File: src/rtl/arm_rf_pkg.sv
// Shared types and default sizes for the multi-port ARM register file.
// Holds the clear-sequencer state encoding and default geometry.
package arm_rf_pkg;

  typedef enum logic {
    RF_IDLE  = 1'b0,
    RF_SWEEP = 1'b1
  } rfState_t;

  localparam int RF_W       = 32;
  localparam int RF_DEPTH   = 16;
  localparam int RF_AW      = 4;
  localparam int RF_NRD     = 2;
  localparam int RF_PC_STEP = 4;

endpackage

File: src/rtl/rf_clear_seq.sv
// Sweep-clear sequencer: IDLE/SWEEP FSM, clear counter, busy, write reject.
// Ports: CLK, CLR (async, active-high), RW, SCLR, addr_wr in;
//   busy, wr_reject, wrAccept, bypassEn, sweepEn, idle, cnt out.
module rf_clear_seq
  import arm_rf_pkg::*;
#(
  parameter int DEPTH = RF_DEPTH,
  parameter int AW    = RF_AW
) (
  input  logic          CLK,
  input  logic          CLR,
  input  logic          RW,
  input  logic          SCLR,
  input  logic [AW-1:0] addr_wr,
  output logic          busy,
  output logic          wr_reject,
  output logic          wrAccept,
  output logic          bypassEn,
  output logic          sweepEn,
  output logic          idle,
  output logic [AW-1:0] cnt
);

  localparam logic [AW-1:0] LAST = AW'(DEPTH - 1);

  rfState_t      state;
  rfState_t      nextState;
  logic [AW-1:0] cntNext;
  logic          rejNext;
  logic          wrInRange;

  assign idle      = (state == RF_IDLE);
  assign sweepEn   = (state == RF_SWEEP);
  assign wrInRange = {1'b0, addr_wr} < (AW + 1)'(DEPTH);
  // SCLR has priority over a same-cycle write.
  assign bypassEn  = idle & RW & ~SCLR;
  assign wrAccept  = bypassEn & wrInRange;

  always_comb begin
    nextState = state;
    cntNext   = cnt;
    rejNext   = 1'b0;
    unique case (state)
      RF_IDLE: begin
        rejNext = RW & SCLR;
        if (SCLR) begin
          nextState = RF_SWEEP;
          cntNext   = '0;
        end
      end
      RF_SWEEP: begin
        rejNext = RW;
        if (cnt == LAST) begin
          nextState = RF_IDLE;
          cntNext   = '0;
        end else begin
          cntNext = cnt + AW'(1);
        end
      end
    endcase
  end

  always_ff @(posedge CLK or posedge CLR) begin
    if (CLR) begin
      state     <= RF_IDLE;
      cnt       <= '0;
      busy      <= 1'b0;
      wr_reject <= 1'b0;
    end else begin
      state     <= nextState;
      cnt       <= cntNext;
      busy      <= (nextState == RF_SWEEP);
      wr_reject <= rejNext;
    end
  end

endmodule

File: src/rtl/register_file_mp.sv
// Multi-read-port register file with write bypass and sweep clear.
// Ports: CLK, CLR, addr_rd/data_rd (NRD ports), addr_wr, data_wr, RW,
//   SCLR in; data_rd, busy, wr_reject out. RF_PC_AUTOINC_EN enables PC step.
module register_file_mp
  import arm_rf_pkg::*;
#(
  parameter int W       = RF_W,
  parameter int DEPTH   = RF_DEPTH,
  parameter int AW      = RF_AW,
  parameter int NRD     = RF_NRD,
  parameter int PC_STEP = RF_PC_STEP
) (
  input  logic              CLK,
  input  logic              CLR,
  input  logic [NRD*AW-1:0] addr_rd,
  output logic [NRD*W-1:0]  data_rd,
  input  logic [AW-1:0]     addr_wr,
  input  logic [W-1:0]      data_wr,
  input  logic              RW,
  input  logic              SCLR,
  output logic              busy,
  output logic              wr_reject
);

`ifdef RF_PC_AUTOINC_EN
  localparam bit PC_AUTO = 1'b1;
`else
  localparam bit PC_AUTO = 1'b0;
`endif

  localparam logic [AW-1:0] PC_IDX = AW'(DEPTH - 1);

  logic [W-1:0]  mem [DEPTH];
  logic          wrAccept;
  logic          bypassEn;
  logic          sweepEn;
  logic          idle;
  logic [AW-1:0] cnt;
  logic          pcInc;

  rf_clear_seq #(
    .DEPTH(DEPTH),
    .AW   (AW)
  ) uSeq (
    .CLK      (CLK),
    .CLR      (CLR),
    .RW       (RW),
    .SCLR     (SCLR),
    .addr_wr  (addr_wr),
    .busy     (busy),
    .wr_reject(wr_reject),
    .wrAccept (wrAccept),
    .bypassEn (bypassEn),
    .sweepEn  (sweepEn),
    .idle     (idle),
    .cnt      (cnt)
  );

  // An accepted write to the PC slot wins over the increment.
  assign pcInc = PC_AUTO & idle &
                 ~(wrAccept & (addr_wr == PC_IDX));

  always_ff @(posedge CLK or posedge CLR) begin
    if (CLR) begin
      for (int i = 0; i < DEPTH; i++) begin
        mem[i] <= '0;
      end
    end else if (sweepEn) begin
      mem[cnt] <= '0;
    end else begin
      if (wrAccept) begin
        mem[addr_wr] <= data_wr;
      end
      if (pcInc) begin
        mem[DEPTH-1] <= mem[DEPTH-1] + W'(PC_STEP);
      end
    end
  end

  for (genvar k = 0; k < NRD; k++) begin : gRd
    logic [AW-1:0] ra;
    logic [W-1:0]  rd;
    logic          inRange;

    assign ra      = addr_rd[k*AW +: AW];
    assign inRange = {1'b0, ra} < (AW + 1)'(DEPTH);

    always_comb begin
      rd = '0;
      if (!CLR && inRange) begin
        if (bypassEn && (ra == addr_wr)) begin
          rd = data_wr;
        end else begin
          rd = mem[ra];
        end
      end
    end

    assign data_rd[k*W +: W] = rd;
  end

endmodule

File: config.mk
export PLATFORM = asap7
export DESIGN_NAME = register_file_mp
export DESIGN_NICKNAME = d
export VERILOG_FILES = /design/src/rtl/arm_rf_pkg.sv /design/src/rtl/rf_clear_seq.sv /design/src/rtl/register_file_mp.sv
export SDC_FILE = /design/constraint.sdc
export NUM_CORES = 1
export LEC_CHECK = 0
export BUFFER_PORTS_ARGS = -buffer_cell BUFx4_ASAP7_75t_R
export CAP_MARGIN = 20
export CORE_MARGIN = 1
export CORE_UTILIZATION = 30
export CORNER = BC
export CTS_CLUSTER_DIAMETER = 50
export DETAILED_ROUTE_END_ITERATION = 16
export GPL_ROUTABILITY_DRIVEN = 0
export PLACE_DENSITY_LB_ADDON = 0.3
export SLEW_MARGIN = 20
export SYNTH_ARGS = -nofsm -noshare
export SYNTH_HDL_FRONTEND = slang
export SYNTH_SLANG_ARGS = --single-unit
File: constraint.sdc
# times in ps, capacitances in fF
create_clock -name CLK -period 2190 [get_ports CLK]
set_input_delay 328.5 -clock CLK [delete_from_list [all_inputs] [get_ports CLK]]
set_output_delay 328.5 -clock CLK [all_outputs]
set_load 5 [all_outputs]
# Word-level counts from Yosys, hierarchy flattened
# Cells that the tools add are included.
[classes] order_cmp=6 muxes=24 n_bitwise=11 n_reduce_logical=5 n_addsub=1 eq_ne=4
[ops] cell="2-to-1 mux 512 bit" n=2
[ops] cell="AND 512 bit" n=1
[ops] cell="bitwise mux 512 bit" n=1
[ops] cell="inverter 512 bit" n=1
[ops] cell="2-to-1 mux 32 bit" n=10
[ops] cell="binary-select mux 32 bit (select 4 bit)" n=2
[ops] cell="demux 32 bit (select 4 bit)" n=2
[ops] cell="greater-or-equal comparator 5 bit (second input constant)" n=4
[ops] cell="inverter 4 -> 5 bit" n=4
[ops] cell="less-than comparator 5 x 1 -> 1 bit (second input constant)" n=2
[ops] cell="equality test 4 bit" n=2
[ops] cell="2-to-1 mux 4 bit" n=2
[ops] cell="one-hot mux 4 bit (2 select lines)" n=1
[ops] cell="adder 4 x 1 -> 4 bit (second input constant)" n=1
[ops] cell="equality test 4 bit (second input constant)" n=1
[ops] cell="logical AND 1 bit" n=4
[ops] cell="one-hot mux 1 bit (2 select lines)" n=2
[ops] cell="AND 1 bit" n=3
[ops] cell="2-to-1 mux 1 bit" n=2
[ops] cell="!= test 2 bit (second input constant)" n=1
[ops] cell="inverter 1 bit" n=2
[ops] cell="nonzero test 2 bit" n=1
[word_totals] in_bits=48 register_bits=518 output_inout_bits=66 word_cells=70

# Logic depth before layout (Yosys ltp)
# Gate-level depths: netlist (run 1).
[depth] depth_word=8 depth_mapped=8 mapped_depth_nobuf=5

# Modules after synthesis
# Synthesis (run 1) repeated with hierarchy kept, for this count alone.
[hier_totals] cells_unflattened=3496 hier_area_um2=474.156
[by_module_without_submodules] mod="register_file_mp" area_per_inst_um2=469.651 instances=1 seq_area_each_um2=194.089 cells_per_inst=3463
[by_module_without_submodules] mod="rf_clear_seq" area_per_inst_um2=4.505 instances=1 seq_area_each_um2=2.274 cells_per_inst=33

# Worst setup path before layout (run 1)
# No wires, ideal clock.
[synth_timing] path_type="input-to-output" start="in CLR" end="out data_rd[22]" arrival_ps=1024.3 path_slack_ps=837.2 path_stages=5 path_cell_list="INVx1 BUFx2 BUFx2 OA21x2 OA21x2"
[synth_via] elab_chain_cells=1
[synth_rtl] element="start: declaration" line_no="register_file_mp.sv:14" text="input logic CLR,"
[synth_rtl] element="2-to-1 mux 32 bit" line_no="register_file_mp.sv:90" text="if (!CLR && inRange) begin"
[synth_rtl] element="end: declaration" line_no="register_file_mp.sv:16" text="output logic [NRD*W-1:0] data_rd,"
# Every way passes these cells.

# Final worst setup path (run 1)
[layout_timing] start="in addr_rd[4]" end="out data_rd[56]"
[layout_via] elab_chain_cells=6 elab_cells_between_ends=8 cone_classes="1 x eq/ne; 5 x mux; 1 x bitwise; 1 x reduce/logical"
[layout_rtl] element="start: declaration" line_no="register_file_mp.sv:15" text="input logic [NRD*AW-1:0] addr_rd,"
[layout_rtl] element="inverter 4 -> 5 bit (implied by the code)" line_no="register_file_mp.sv:94" text="rd = mem[ra];"
[layout_rtl] element="binary-select mux 32 bit (select 4 bit)" line_no="register_file_mp.sv:94"
[layout_rtl] element="2-to-1 mux 32 bit (implied by the code) (2 in a row)" line_no="register_file_mp.sv:94"
[layout_rtl] element="2-to-1 mux 32 bit *" line_no="register_file_mp.sv:91" text="if (bypassEn && (ra == addr_wr)) begin"
[layout_rtl] element="2-to-1 mux 32 bit *" line_no="register_file_mp.sv:90"
# Mark *: on every way between the ends. The rest lies on a longest branch, timed or not. The select of a mux whose other input is x is not followed.

==> run metrics, run 1 <==
required time at the worst-slack endpoint 1862 ps; First-pass DRT Iterations 4; count of routing violations after the opening detailed-route iteration between 900 and 1000; vias after detailed routing around 38000; fraction of layout instances using a drive strength above 1 0.245; final number of hold-violating endpoints 0; maximum clock path buffer count 3; clk slew on worst S/H paths between 10 and 15 ps; floorplan row count between 100 and 150; final total negative setup slack 0 ps; floorplan core area 1560 sq um; total detailed-routing wirelength roughly 16000 microns; commonest non-fill, non-tap cells in the layout INVx1_ASAP7_75t_R, DFFASRHQNx1_ASAP7_75t_R, TIEHIx1_ASAP7_75t_R, AO22x1_ASAP7_75t_R, AO21x1_ASAP7_75t_R; post-synthesis instance total between 3000 and 4000; clock sinks just over 500; # hold bufs at CTS 0; Setup crit end kind primary output; post-placement cell count 4227; I/O pin total between 100 and 150; Max rail drop VDD 0.000656 V; number of gates given a new drive strength after cts 0; CTS tree done; standby leakage power around 250 nW; Routed WL per cell between 3 and 4 microns; global-route wire length before repair roughly 22000 microns; area of the die 1740 sq um; worst clock skew ~10 ps; number of maximum-capacitance constraint violations 0; endpoints failing setup 0; post-layout net count approximately 4000; horizontal die dimension 41.7 microns; PwrDens 1620 nW/um^2; global-route usage over all layers 0.105; Vert. Die Dim approximately 42 microns; unrepaired setup endpoints after global routing no; maximum fanout along the worst path just under 90; via count of the first global-routing pass between 30000 and 40000; pin count of the biggest net entering global routing roughly 110; Layout area overhead 7.24%; Cell variety after synth 29; Vias per Instance 8.95; Cell Area, Synth ~470 sq um; sequential cell area fraction in the yosys report 0.416; most common library cell in the layout ignoring fill and taps INVx1_ASAP7_75t_R; TritonCTS Buffers 27; Syn Area/Cell between 0.1 and 0.15 sq um; max-slew violation total from the final report 0; Fmax achieved between 800 and 900 MHz; depth of the CTS H-tree 1; Max-slew headroom 0.143; number of design rule violations left after detail routing 0; clock root buffer BUFx8_ASAP7_75t_R; Antenna diodes 0; top layer in use M6; final standard cell count with taps included and fillers excluded around 4300; amount of wire on M4 after detailed routing about 2000 microns; number of storage elements in the synthesis netlist about 520; critical path arrival around 780 ps; M2 wire length just under 6000 microns; Final period util 0.508; result of the run finished, final reports clean; Synthesis Warnings 1; Setup Buffers After CTS 0; M3 wire length slightly below 8000 microns; final worst path period need 1113 ps; number of nets still failing antenna checks after routing 0; Hold/Removal Path Class reg -> reg; worst setup path class in -> out; slew at the pin closest to its max-slew limit 274 ps; Remaining Overflow, GRT 0; HPWL after DPL 8610 microns; sort of element at the start of the critical path primary input; Initial Utilization 0.302; count of buffers from port buffering ~110; latest clock arrival within the worst-skew pair between 70 and 80 ps
through the flow:
| step | cell area, sq um | util | hold slack (ps) | power (mW) | setup slack, ps |
|---|---|---|---|---|---|
| 2_1_floorplan | 495 | - | 46.7 | 0.500 | 837 |
| 3_3_place_gp | 493 | 0.316 | 47.9 | 0.549 | 1102 |
| 3_5_place_dp | 495 | 0.317 | 48.5 | 0.551 | 1092 |
| 4_1_cts | 506 | 0.324 | 48.4 | 0.814 | 1097 |
| 5_1_grt | 507 | 0.324 | 48.9 | 0.840 | 1073 |
| 6_report | 507 | 0.324 | 48.3 | 0.819 | 1077 |
per-layer routing:
| metal | vias up | global-route usage |
|---|---|---|
| M7 | - | 0 |
| M6 | 0 | 0.000602 |
| M5 | 8 | 0.0128 |
| M4 | 222 | 0.0325 |
| M3 | 2979 | 0.214 |
| M2 | 22500 | 0.251 |
| M1 | 12600 | - |
registers in the layout, indices dropped and copies added, names as in the netlist:
register / flops
mem: 512
uSeq.cnt: 4
uSeq.busy: 1
uSeq.wr_reject: 1
worst max-delay path, stage by stage:
cell and delay, ps:
BUFx4_ASAP7_75t_R 56, BUFx3_ASAP7_75t_R 60, INVx3_ASAP7_75t_R 71, BUFx3_ASAP7_75t_R 56
AO21x1_ASAP7_75t_R 36, AO221x1_ASAP7_75t_R 25, OAI21x1_ASAP7_75t_R 12, OA21x2_ASAP7_75t_R 22
BUFx4_ASAP7_75t_R 22
cells by family (layout without fill, tap and decap cells):
| family | Yosys count | after routing | share of synthesized area |
|---|---|---|---|
| other | 1 | 518 | 0.0000926 |
| xor gates and xnor gates | 10 | 10 | 0.00339 |
| and+or+nand+nor | 585 | 585 | 0.110 |
| DFF | 518 | 518 | 0.416 |
| buffers and inverters | 889 | 730 | 0.106 |
| AOI/OAI and AO/OA | 1552 | 1552 | 0.366 |
power breakdown:
group          internal [mW]  total (mW)  switching (mW)
clock                  0.135       0.267           0.132
combinational          0.110       0.267           0.157
sequential             0.257       0.285          0.0277
layout make-up:
type	count	area, sq um
Timing Repair Buffer	152	16.5
Sequential cell	518	196
Inverter	530	23.3
Multi-Input combinational cell	2147	226
Clock inverter	9	0.758
Clock buffer	39	10.3
Fill cell	7267	1060
Tie cell	518	22.7
Tap cell	366	10.7
Yosys cell counts (all sizes together):
cell | count | share of area
INV | 530 | 0.049
AO21 | 383 | 0.071
DFFASRHQN | 518 | 0.42
OR2 | 3 | 0.00056
OR3 | 9 | 0.0017
XNOR2 | 1 | 0.00034
AND5 | 2 | 0.0012
OA21 | 327 | 0.071
NOR2 | 19 | 0.0035
OR4 | 2 | 0.00043
AND3 | 5 | 0.00099
AO32 | 192 | 0.047
TIEHI | 1 | 0.000093
OA211 | 131 | 0.032
OA22 | 6 | 0.0019
OR5 | 5 | 0.0012
AND2 | 270 | 0.050
AO221 | 64 | 0.020
AOI211 | 1 | 0.00037
XOR2 | 9 | 0.0031
NAND2 | 270 | 0.050
BUF | 359 | 0.057
OAI21 | 65 | 0.016
AO22 | 383 | 0.11
path summary, 6_finish.rpt:
path	from	endpoint	slack, ps	cells past startpoint
min in group asynchronous	CLR	mem[325]	271	2
min reg2reg	mem[86]	mem[86]	48	2
max reg2reg	uSeq.busy	mem[130]	1768	4
max	addr_rd[4]	data_rd[56]	1077	9
min	mem[86]	mem[86]	48	2
max in group asynchronous	CLR	mem[52]	1635	5
Note: power is estimated with default switching activity, not from simulation.
==> run 2: changes to the inputs <==
clock period = 1130 ps   (was 2190 ps; I/O delays follow)
==> run 2 against run 1 <==
  * Clock-buffer cell count decreased by 2
  * Flip-flop and latch count unchanged
  * Setup slack got worse by 680 ps
  * Sequential power increased by 94%
  * Total power increased by 95%
  * Critical path depth decreased by 1
  * Register-to-register slack got worse by 1100 ps
  * Combinational power increased by 93%
  * First-iteration DRC count decreased by 11%
  * Critical path type unchanged
  * Largest power group unchanged
==> run metrics, run 2 (synthesis results as in run 1) <==
result of the run finished, final reports clean; Setup crit end kind primary output; reg-to-reg critical path endpoint mem[2]; max-slew violation total from the final report 0; slew at the pin closest to its max-slew limit ~250 ps; area used by multi-input combinational logic roughly 230 sq um; clock root buffer BUFx8_ASAP7_75t_R; Final period util 0.651; register ranked first by flip-flop count mem; maximum clock path buffer count 3; final worst path period need around 740 ps; PwrDens roughly 3100 nW/um^2; cell depth of the worst hold path 2; fill cell total of the finished layout about 7300; count of buffers from port buffering 113; commonest non-fill, non-tap cells in the layout INVx1_ASAP7_75t_R, DFFASRHQNx1_ASAP7_75t_R, TIEHIx1_ASAP7_75t_R, AO22x1_ASAP7_75t_R, AO21x1_ASAP7_75t_R; sort of element at the start of the critical path primary input; count of routing violations after the opening detailed-route iteration a little under 900; fraction of layout instances using a drive strength above 1 0.246; global-route wire length before repair 21700 microns; switching power of the nets just over 0.6 mW; TritonCTS Buffers 28; Fmax achieved 1360 MHz; post-layout net count approximately 3900; clock sinks approximately 520; final standard cell count with taps included and fillers excluded 4283; r2r setup slk around 700 ps; M2 wire length around 5800 microns; unrepaired setup endpoints after global routing no; worst setup path class in -> out; standby leakage power between 200 and 250 nW; Antenna diodes 0; Vert. Die Dim approximately 42 microns; number of design rule violations left after detail routing 0; combinational power share 0.321; fraction of power spent switching nets 0.389; clk slew on worst S/H paths roughly 15 ps; horizontal die dimension ~42 microns; area of the die roughly 1700 sq um; depth of the worst register-to-register path 4; via count of the first global-routing pass between 30000 and 40000; Setup Buffers After CTS 0; biggest regs mem: 512 flops, uSeq.cnt: 4 flops; Vias per Instance between 8 and 9; maximum fanout along the worst path slightly above 90; smallest setup slack after layout 394 ps; worst min-delay path endpoint mem[369]; M3 wire length approximately 7700 microns; worst clock skew roughly 11 ps; Max-slew headroom 0.227; Layout area overhead 7.55%; final number of hold-violating endpoints 0; required time at the worst-slack endpoint around 960 ps; number of nets still failing antenna checks after routing 0; Remaining Overflow, GRT 0; setup slack after placement between 400 and 500 ps; global-route usage over all layers 0.103; Routed WL per cell 3.65 microns; floorplan row count ~150; power share of the clock group 0.334; amount of wire on M4 after detailed routing around 1900 microns; top layer in use M6; final total negative setup slack 0 ps; First-pass DRT Iterations 5; Initial Utilization 0.302; number of gates given a new drive strength after cts 0; most common library cell in the layout ignoring fill and taps INVx1_ASAP7_75t_R; area after detailed placement ~490 sq um; Layout Cell Area excl Fill slightly above 500 sq um; endpoints failing setup 0; Hold/Removal Path Class reg -> reg; internal portion of total power between 0.9 and 1 mW; vias after detailed routing around 38000; total detailed-routing wirelength approximately 16000 microns; Hold WS 48.5 ps; HPWL after DPL about 8500 microns; Overall Power around 1.6 mW; critical path arrival 566 ps; sequential cell area 196 sq um; CTS tree done; launch instance of the worst register-to-register path uSeq.busy; startpoint of the worst hold path mem[369]; number of maximum-capacitance constraint violations 0; floorplan core area about 1600 sq um; Final Util 0.325; Largest register FFs 512; I/O pin total 114; power share of the sequential group 0.345; latest clock arrival within the worst-skew pair approximately 83 ps; # hold bufs at CTS 0; post-placement cell count approximately 4200; Max rail drop VDD between 0.0015 and 0.002 V; depth of the CTS H-tree 1; pin count of the biggest net entering global routing roughly 130; Critical path origin addr_rd[5]
[run 2: cell count changes in the layout (fill, tap and decap cells not counted), sizes merged]
| cell | before | now |
|---|---|---|
| BUF | 191 | 189 |
| CKINVDC | 0 | 2 |
| INV | 539 | 543 |
[run 2: how the worst max path moves through the flow]
stage	slack (ps)	end
floorplan	95	data_rd[22]
finish	394	data_rd[43]
detailed placement	434	data_rd[36]
global route	389	data_rd[36]
global placement	437	data_rd[36]
CTS	434	data_rd[36]
[run 2: routing by layer]
layer,vias up,GRT usage
M7,-,0
M2,21900,0.247
M3,2837,0.215
M6,0,0
M5,4,0.0129
M4,215,0.0286
M1,12600,-
[run 2: final cells by class]
class / instances / area share
Timing Repair Buffer: 152 / 0.0334
Sequential cell: 518 / 0.386
Tie cell: 518 / 0.0446
Tap cell: 366 / 0.0210
Clock buffer: 37 / 0.0203
Multi-Input combinational cell: 2147 / 0.445
Inverter: 530 / 0.0459
Clock inverter: 15 / 0.00333
[run 2: power by group through the flow]
stage	Sequential [mW]	Clock (mW)	Combinational, mW
floorplan	0.554	0	0.414
global placement	0.563	0	0.501
detailed placement	0.563	0	0.503
CTS	0.552	0.537	0.504
global route	0.555	0.555	0.530
finish	0.552	0.534	0.514
[run 2: worst max-delay path, cell delays in order]
cell and delay, ps:
BUFx5_ASAP7_75t_R 27, BUFx6f_ASAP7_75t_R 43, BUFx3_ASAP7_75t_R 87, OA211x2_ASAP7_75t_R 50, AO21x1_ASAP7_75t_R 17, OA21x2_ASAP7_75t_R 17
OA21x2_ASAP7_75t_R 19, BUFx4_ASAP7_75t_R 23
==> run 3: changes to the inputs <==
ABC_AREA = 1   (was default)
clock period = 630 ps   (was 1130 ps; I/O delays follow)
==> run 3 against run 2 <==
  * The flow now finishes with violations (max-slew violations)
  * Combinational power increased to 3.5 times the previous value
  * Worst hold slack lost 21 ps
  * Sequential power increased to 4.3 times the previous value
  * Register-to-register slack lost 510 ps
  * Setup slack got worse by 330 ps
  * Area after synthesis up 13%
  * Utilization decreased by 0.14 points
  * Critical endpoint is now data_rd[50]
  * Flip-flop and latch count did not move
==> run metrics, run 3 <==
sort of element at the start of the critical path primary input; Layout area overhead 7.07%; latest clock arrival within the worst-skew pair about 83 ps; number of nets still failing antenna checks after routing 0; Routed WL per cell approximately 3.8 microns; Critical path origin addr_rd[4]; Largest register FFs 512; Hold/Removal Path Class in -> async; GR Layer Usage M4 0.0203; CTS tree done; floorplan row count ~160; horizontal die dimension roughly 44 microns; Vias per Instance between 8 and 9; Initial Utilization 0.303; unrepaired setup endpoints after global routing no; register ranked first by flip-flop count mem; post-synthesis instance total slightly below 4000; Overall Power about 5.1 mW; Final Util 0.324; HPWL after DPL 9960 microns; I/O pin total between 100 and 150; required time at the worst-slack endpoint between 500 and 600 ps; pin count of the biggest net entering global routing 102; sequential cell area fraction in the yosys report 0.368; biggest area consumer among synthesized cells DFFASRHQNx1_ASAP7_75t_R; Synthesis Warnings 1; violated checks max-slew violations; # hold bufs at CTS 0; area of the die 1950 sq um; top post-synthesis cells by count AOI21x1_ASAP7_75t_R, OAI21x1_ASAP7_75t_R, NAND2x1_ASAP7_75t_R, DFFASRHQNx1_ASAP7_75t_R, BUFx2_ASAP7_75t_R; fraction of layout instances using a drive strength above 1 0.0999; count of buffers from port buffering between 100 and 150; maximum clock path buffer count 3; Setup crit end kind primary output; Vert. Die Dim around 44 microns; post-placement cell count between 4000 and 5000; number of storage elements in the synthesis netlist 518; commonest non-fill, non-tap cells in the layout AOI21x1_ASAP7_75t_R, OAI21x1_ASAP7_75t_R, NAND2x1_ASAP7_75t_R, DFFASRHQNx1_ASAP7_75t_R, TIEHIx1_ASAP7_75t_R; worst clock skew around 9.3 ps; vias after detailed routing 40800; Max-slew headroom -0.198; Syn Area/Cell 0.138 sq um; most used standard cell by instance count after synthesis AOI21x1_ASAP7_75t_R; M3 routing resource usage after global routing 0.222; First-pass DRT Iterations 4; clock root buffer BUFx8_ASAP7_75t_R; total detailed-routing wirelength ~17000 microns; biggest regs mem: 512 flops, uSeq.cnt: 4 flops; max-slew violation total from the final report 42; maximum fanout along the worst path between 80 and 90; global-route wire length before repair 24500 microns; final worst path period need around 570 ps; setup slack after placement roughly 140 ps; final number of hold-violating endpoints 0; smallest setup slack after layout 63.4 ps; global-route usage over all layers 0.105; Remaining Overflow, GRT 0; number of gates given a new drive strength after cts 0; Post-synth ARST share 1.00; TritonCTS Buffers 31; number of design rule violations left after detail routing 0; via count of the first global-routing pass roughly 35000; PwrDens 9020 nW/um^2; GR Layer Usage M2 0.250; Max rail drop VDD ~0.0031 V; standby leakage power approximately 250 nW; grt peak-use layer M2; Antenna diodes 0; top cell type's share of synthesized area 0.368; floorplan core area 1760 sq um; slew at the pin closest to its max-slew limit 383 ps; post-layout net count between 4000 and 5000; Final period util 0.899; Cell variety after synth 32; clk slew on worst S/H paths 14 ps; count of routing violations after the opening detailed-route iteration a little over 600; critical path arrival about 470 ps; clock sinks roughly 520; worst setup path class in -> out; final total negative setup slack 0 ps; Cell Area, Synth between 500 and 600 sq um; result of the run finished with violations; Setup Buffers After CTS 0; number of maximum-capacitance constraint violations 0; depth of the CTS H-tree 1; endpoints failing setup 0; dominant synthesized flop cell DFFASRHQNx1_ASAP7_75t_R; final standard cell count with taps included and fillers excluded approximately 4600; most common library cell in the layout ignoring fill and taps AOI21x1_ASAP7_75t_R; leading post-synthesis cells by cell area DFFASRHQNx1_ASAP7_75t_R, AOI21x1_ASAP7_75t_R, OAI21x1_ASAP7_75t_R; launch instance of the worst register-to-register path uSeq.busy; Fmax achieved approximately 1800 MHz
-- run 3: cell count changes after synthesis, sizes merged, moves of 201 or more --
cell	change
NAND2	+415
OA21	-273
AO22	-373
AOI21	+831
INV	-371
OAI21	+676
AND2	-201
-- run 3: per-layer routing --
| layer | up-vias | routed length (microns) | share of wire |
|---|---|---|---|
| M7 | - | 5 | 0.00029 |
| M6 | 2 | 1 | 0.000057 |
| M5 | 4 | 373 | 0.021 |
| M4 | 215 | 1610 | 0.092 |
| M3 | 2748 | 8830 | 0.51 |
| M2 | 24500 | 6600 | 0.38 |
| M1 | 13300 | - | - |
-- run 3: power breakdown --
| part | switching [mW] | internal (mW) |
|---|---|---|
| logic | 1.07 | 0.713 |
| registers | 0.631 | 1.72 |
| clock network | 0.498 | 0.512 |
| total | 2.20 | 2.94 |
-- run 3: layout make-up --
type / count / area, sq um
Clock buffer: 38 / 10.9
Sequential cell: 518 / 196
Inverter: 159 / 7.26
Multi-Input combinational cell: 2777 / 298
Tie cell: 518 / 22.7
Timing Repair Buffer: 207 / 22.7
Tap cell: 388 / 11.3
Clock inverter: 18 / 2.01
Fill cell: 8348 / 1190
-- run 3: final timing paths --
path,endpoint,slack (ps),depth (start not counted)
min reg2reg,mem[496],38,1
min,mem[446],27,2
max in group asynchronous,mem[192],417,5
max,data_rd[50],63,9
max reg2reg,mem[240],183,5
min in group CLK,uSeq.wr_reject,27,2
-- run 3: kinds of logic (layout without fill, tap and decap cells) --
kind of cell / count (synthesis) / in the layout / synth area share
AOI/OAI and AO/OA: 1930 / 1930 / 0.415
xor gates and xnor gates: 14 / 14 / 0.00421
buffers and inverters: 571 / 422 / 0.0738
DFF: 518 / 518 / 0.368
other: 1 / 518 / 0.0000820
and+or+nand+nor: 833 / 833 / 0.138
-- run 3: stage by stage --
stage               instance area (sq um)  hold WS [ps]
finish                                571          27.4
global route                          571          20.4
CTS                                   571          17.5
detailed placement                    558          37.6
global placement                      557          37.5
floorplan                             556          36.4
-- run 3: worst max-delay path, cell delays in order --
cell                 delay [ps]
BUFx10_ASAP7_75t_R           17
INVx5_ASAP7_75t_R           120
BUFx6f_ASAP7_75t_R           46
AOI21x1_ASAP7_75t_R          12
AOI21x1_ASAP7_75t_R          16
OAI21x1_ASAP7_75t_R          14
AOI21x1_ASAP7_75t_R          10
AOI21x1_ASAP7_75t_R          14
BUFx4_ASAP7_75t_R            25
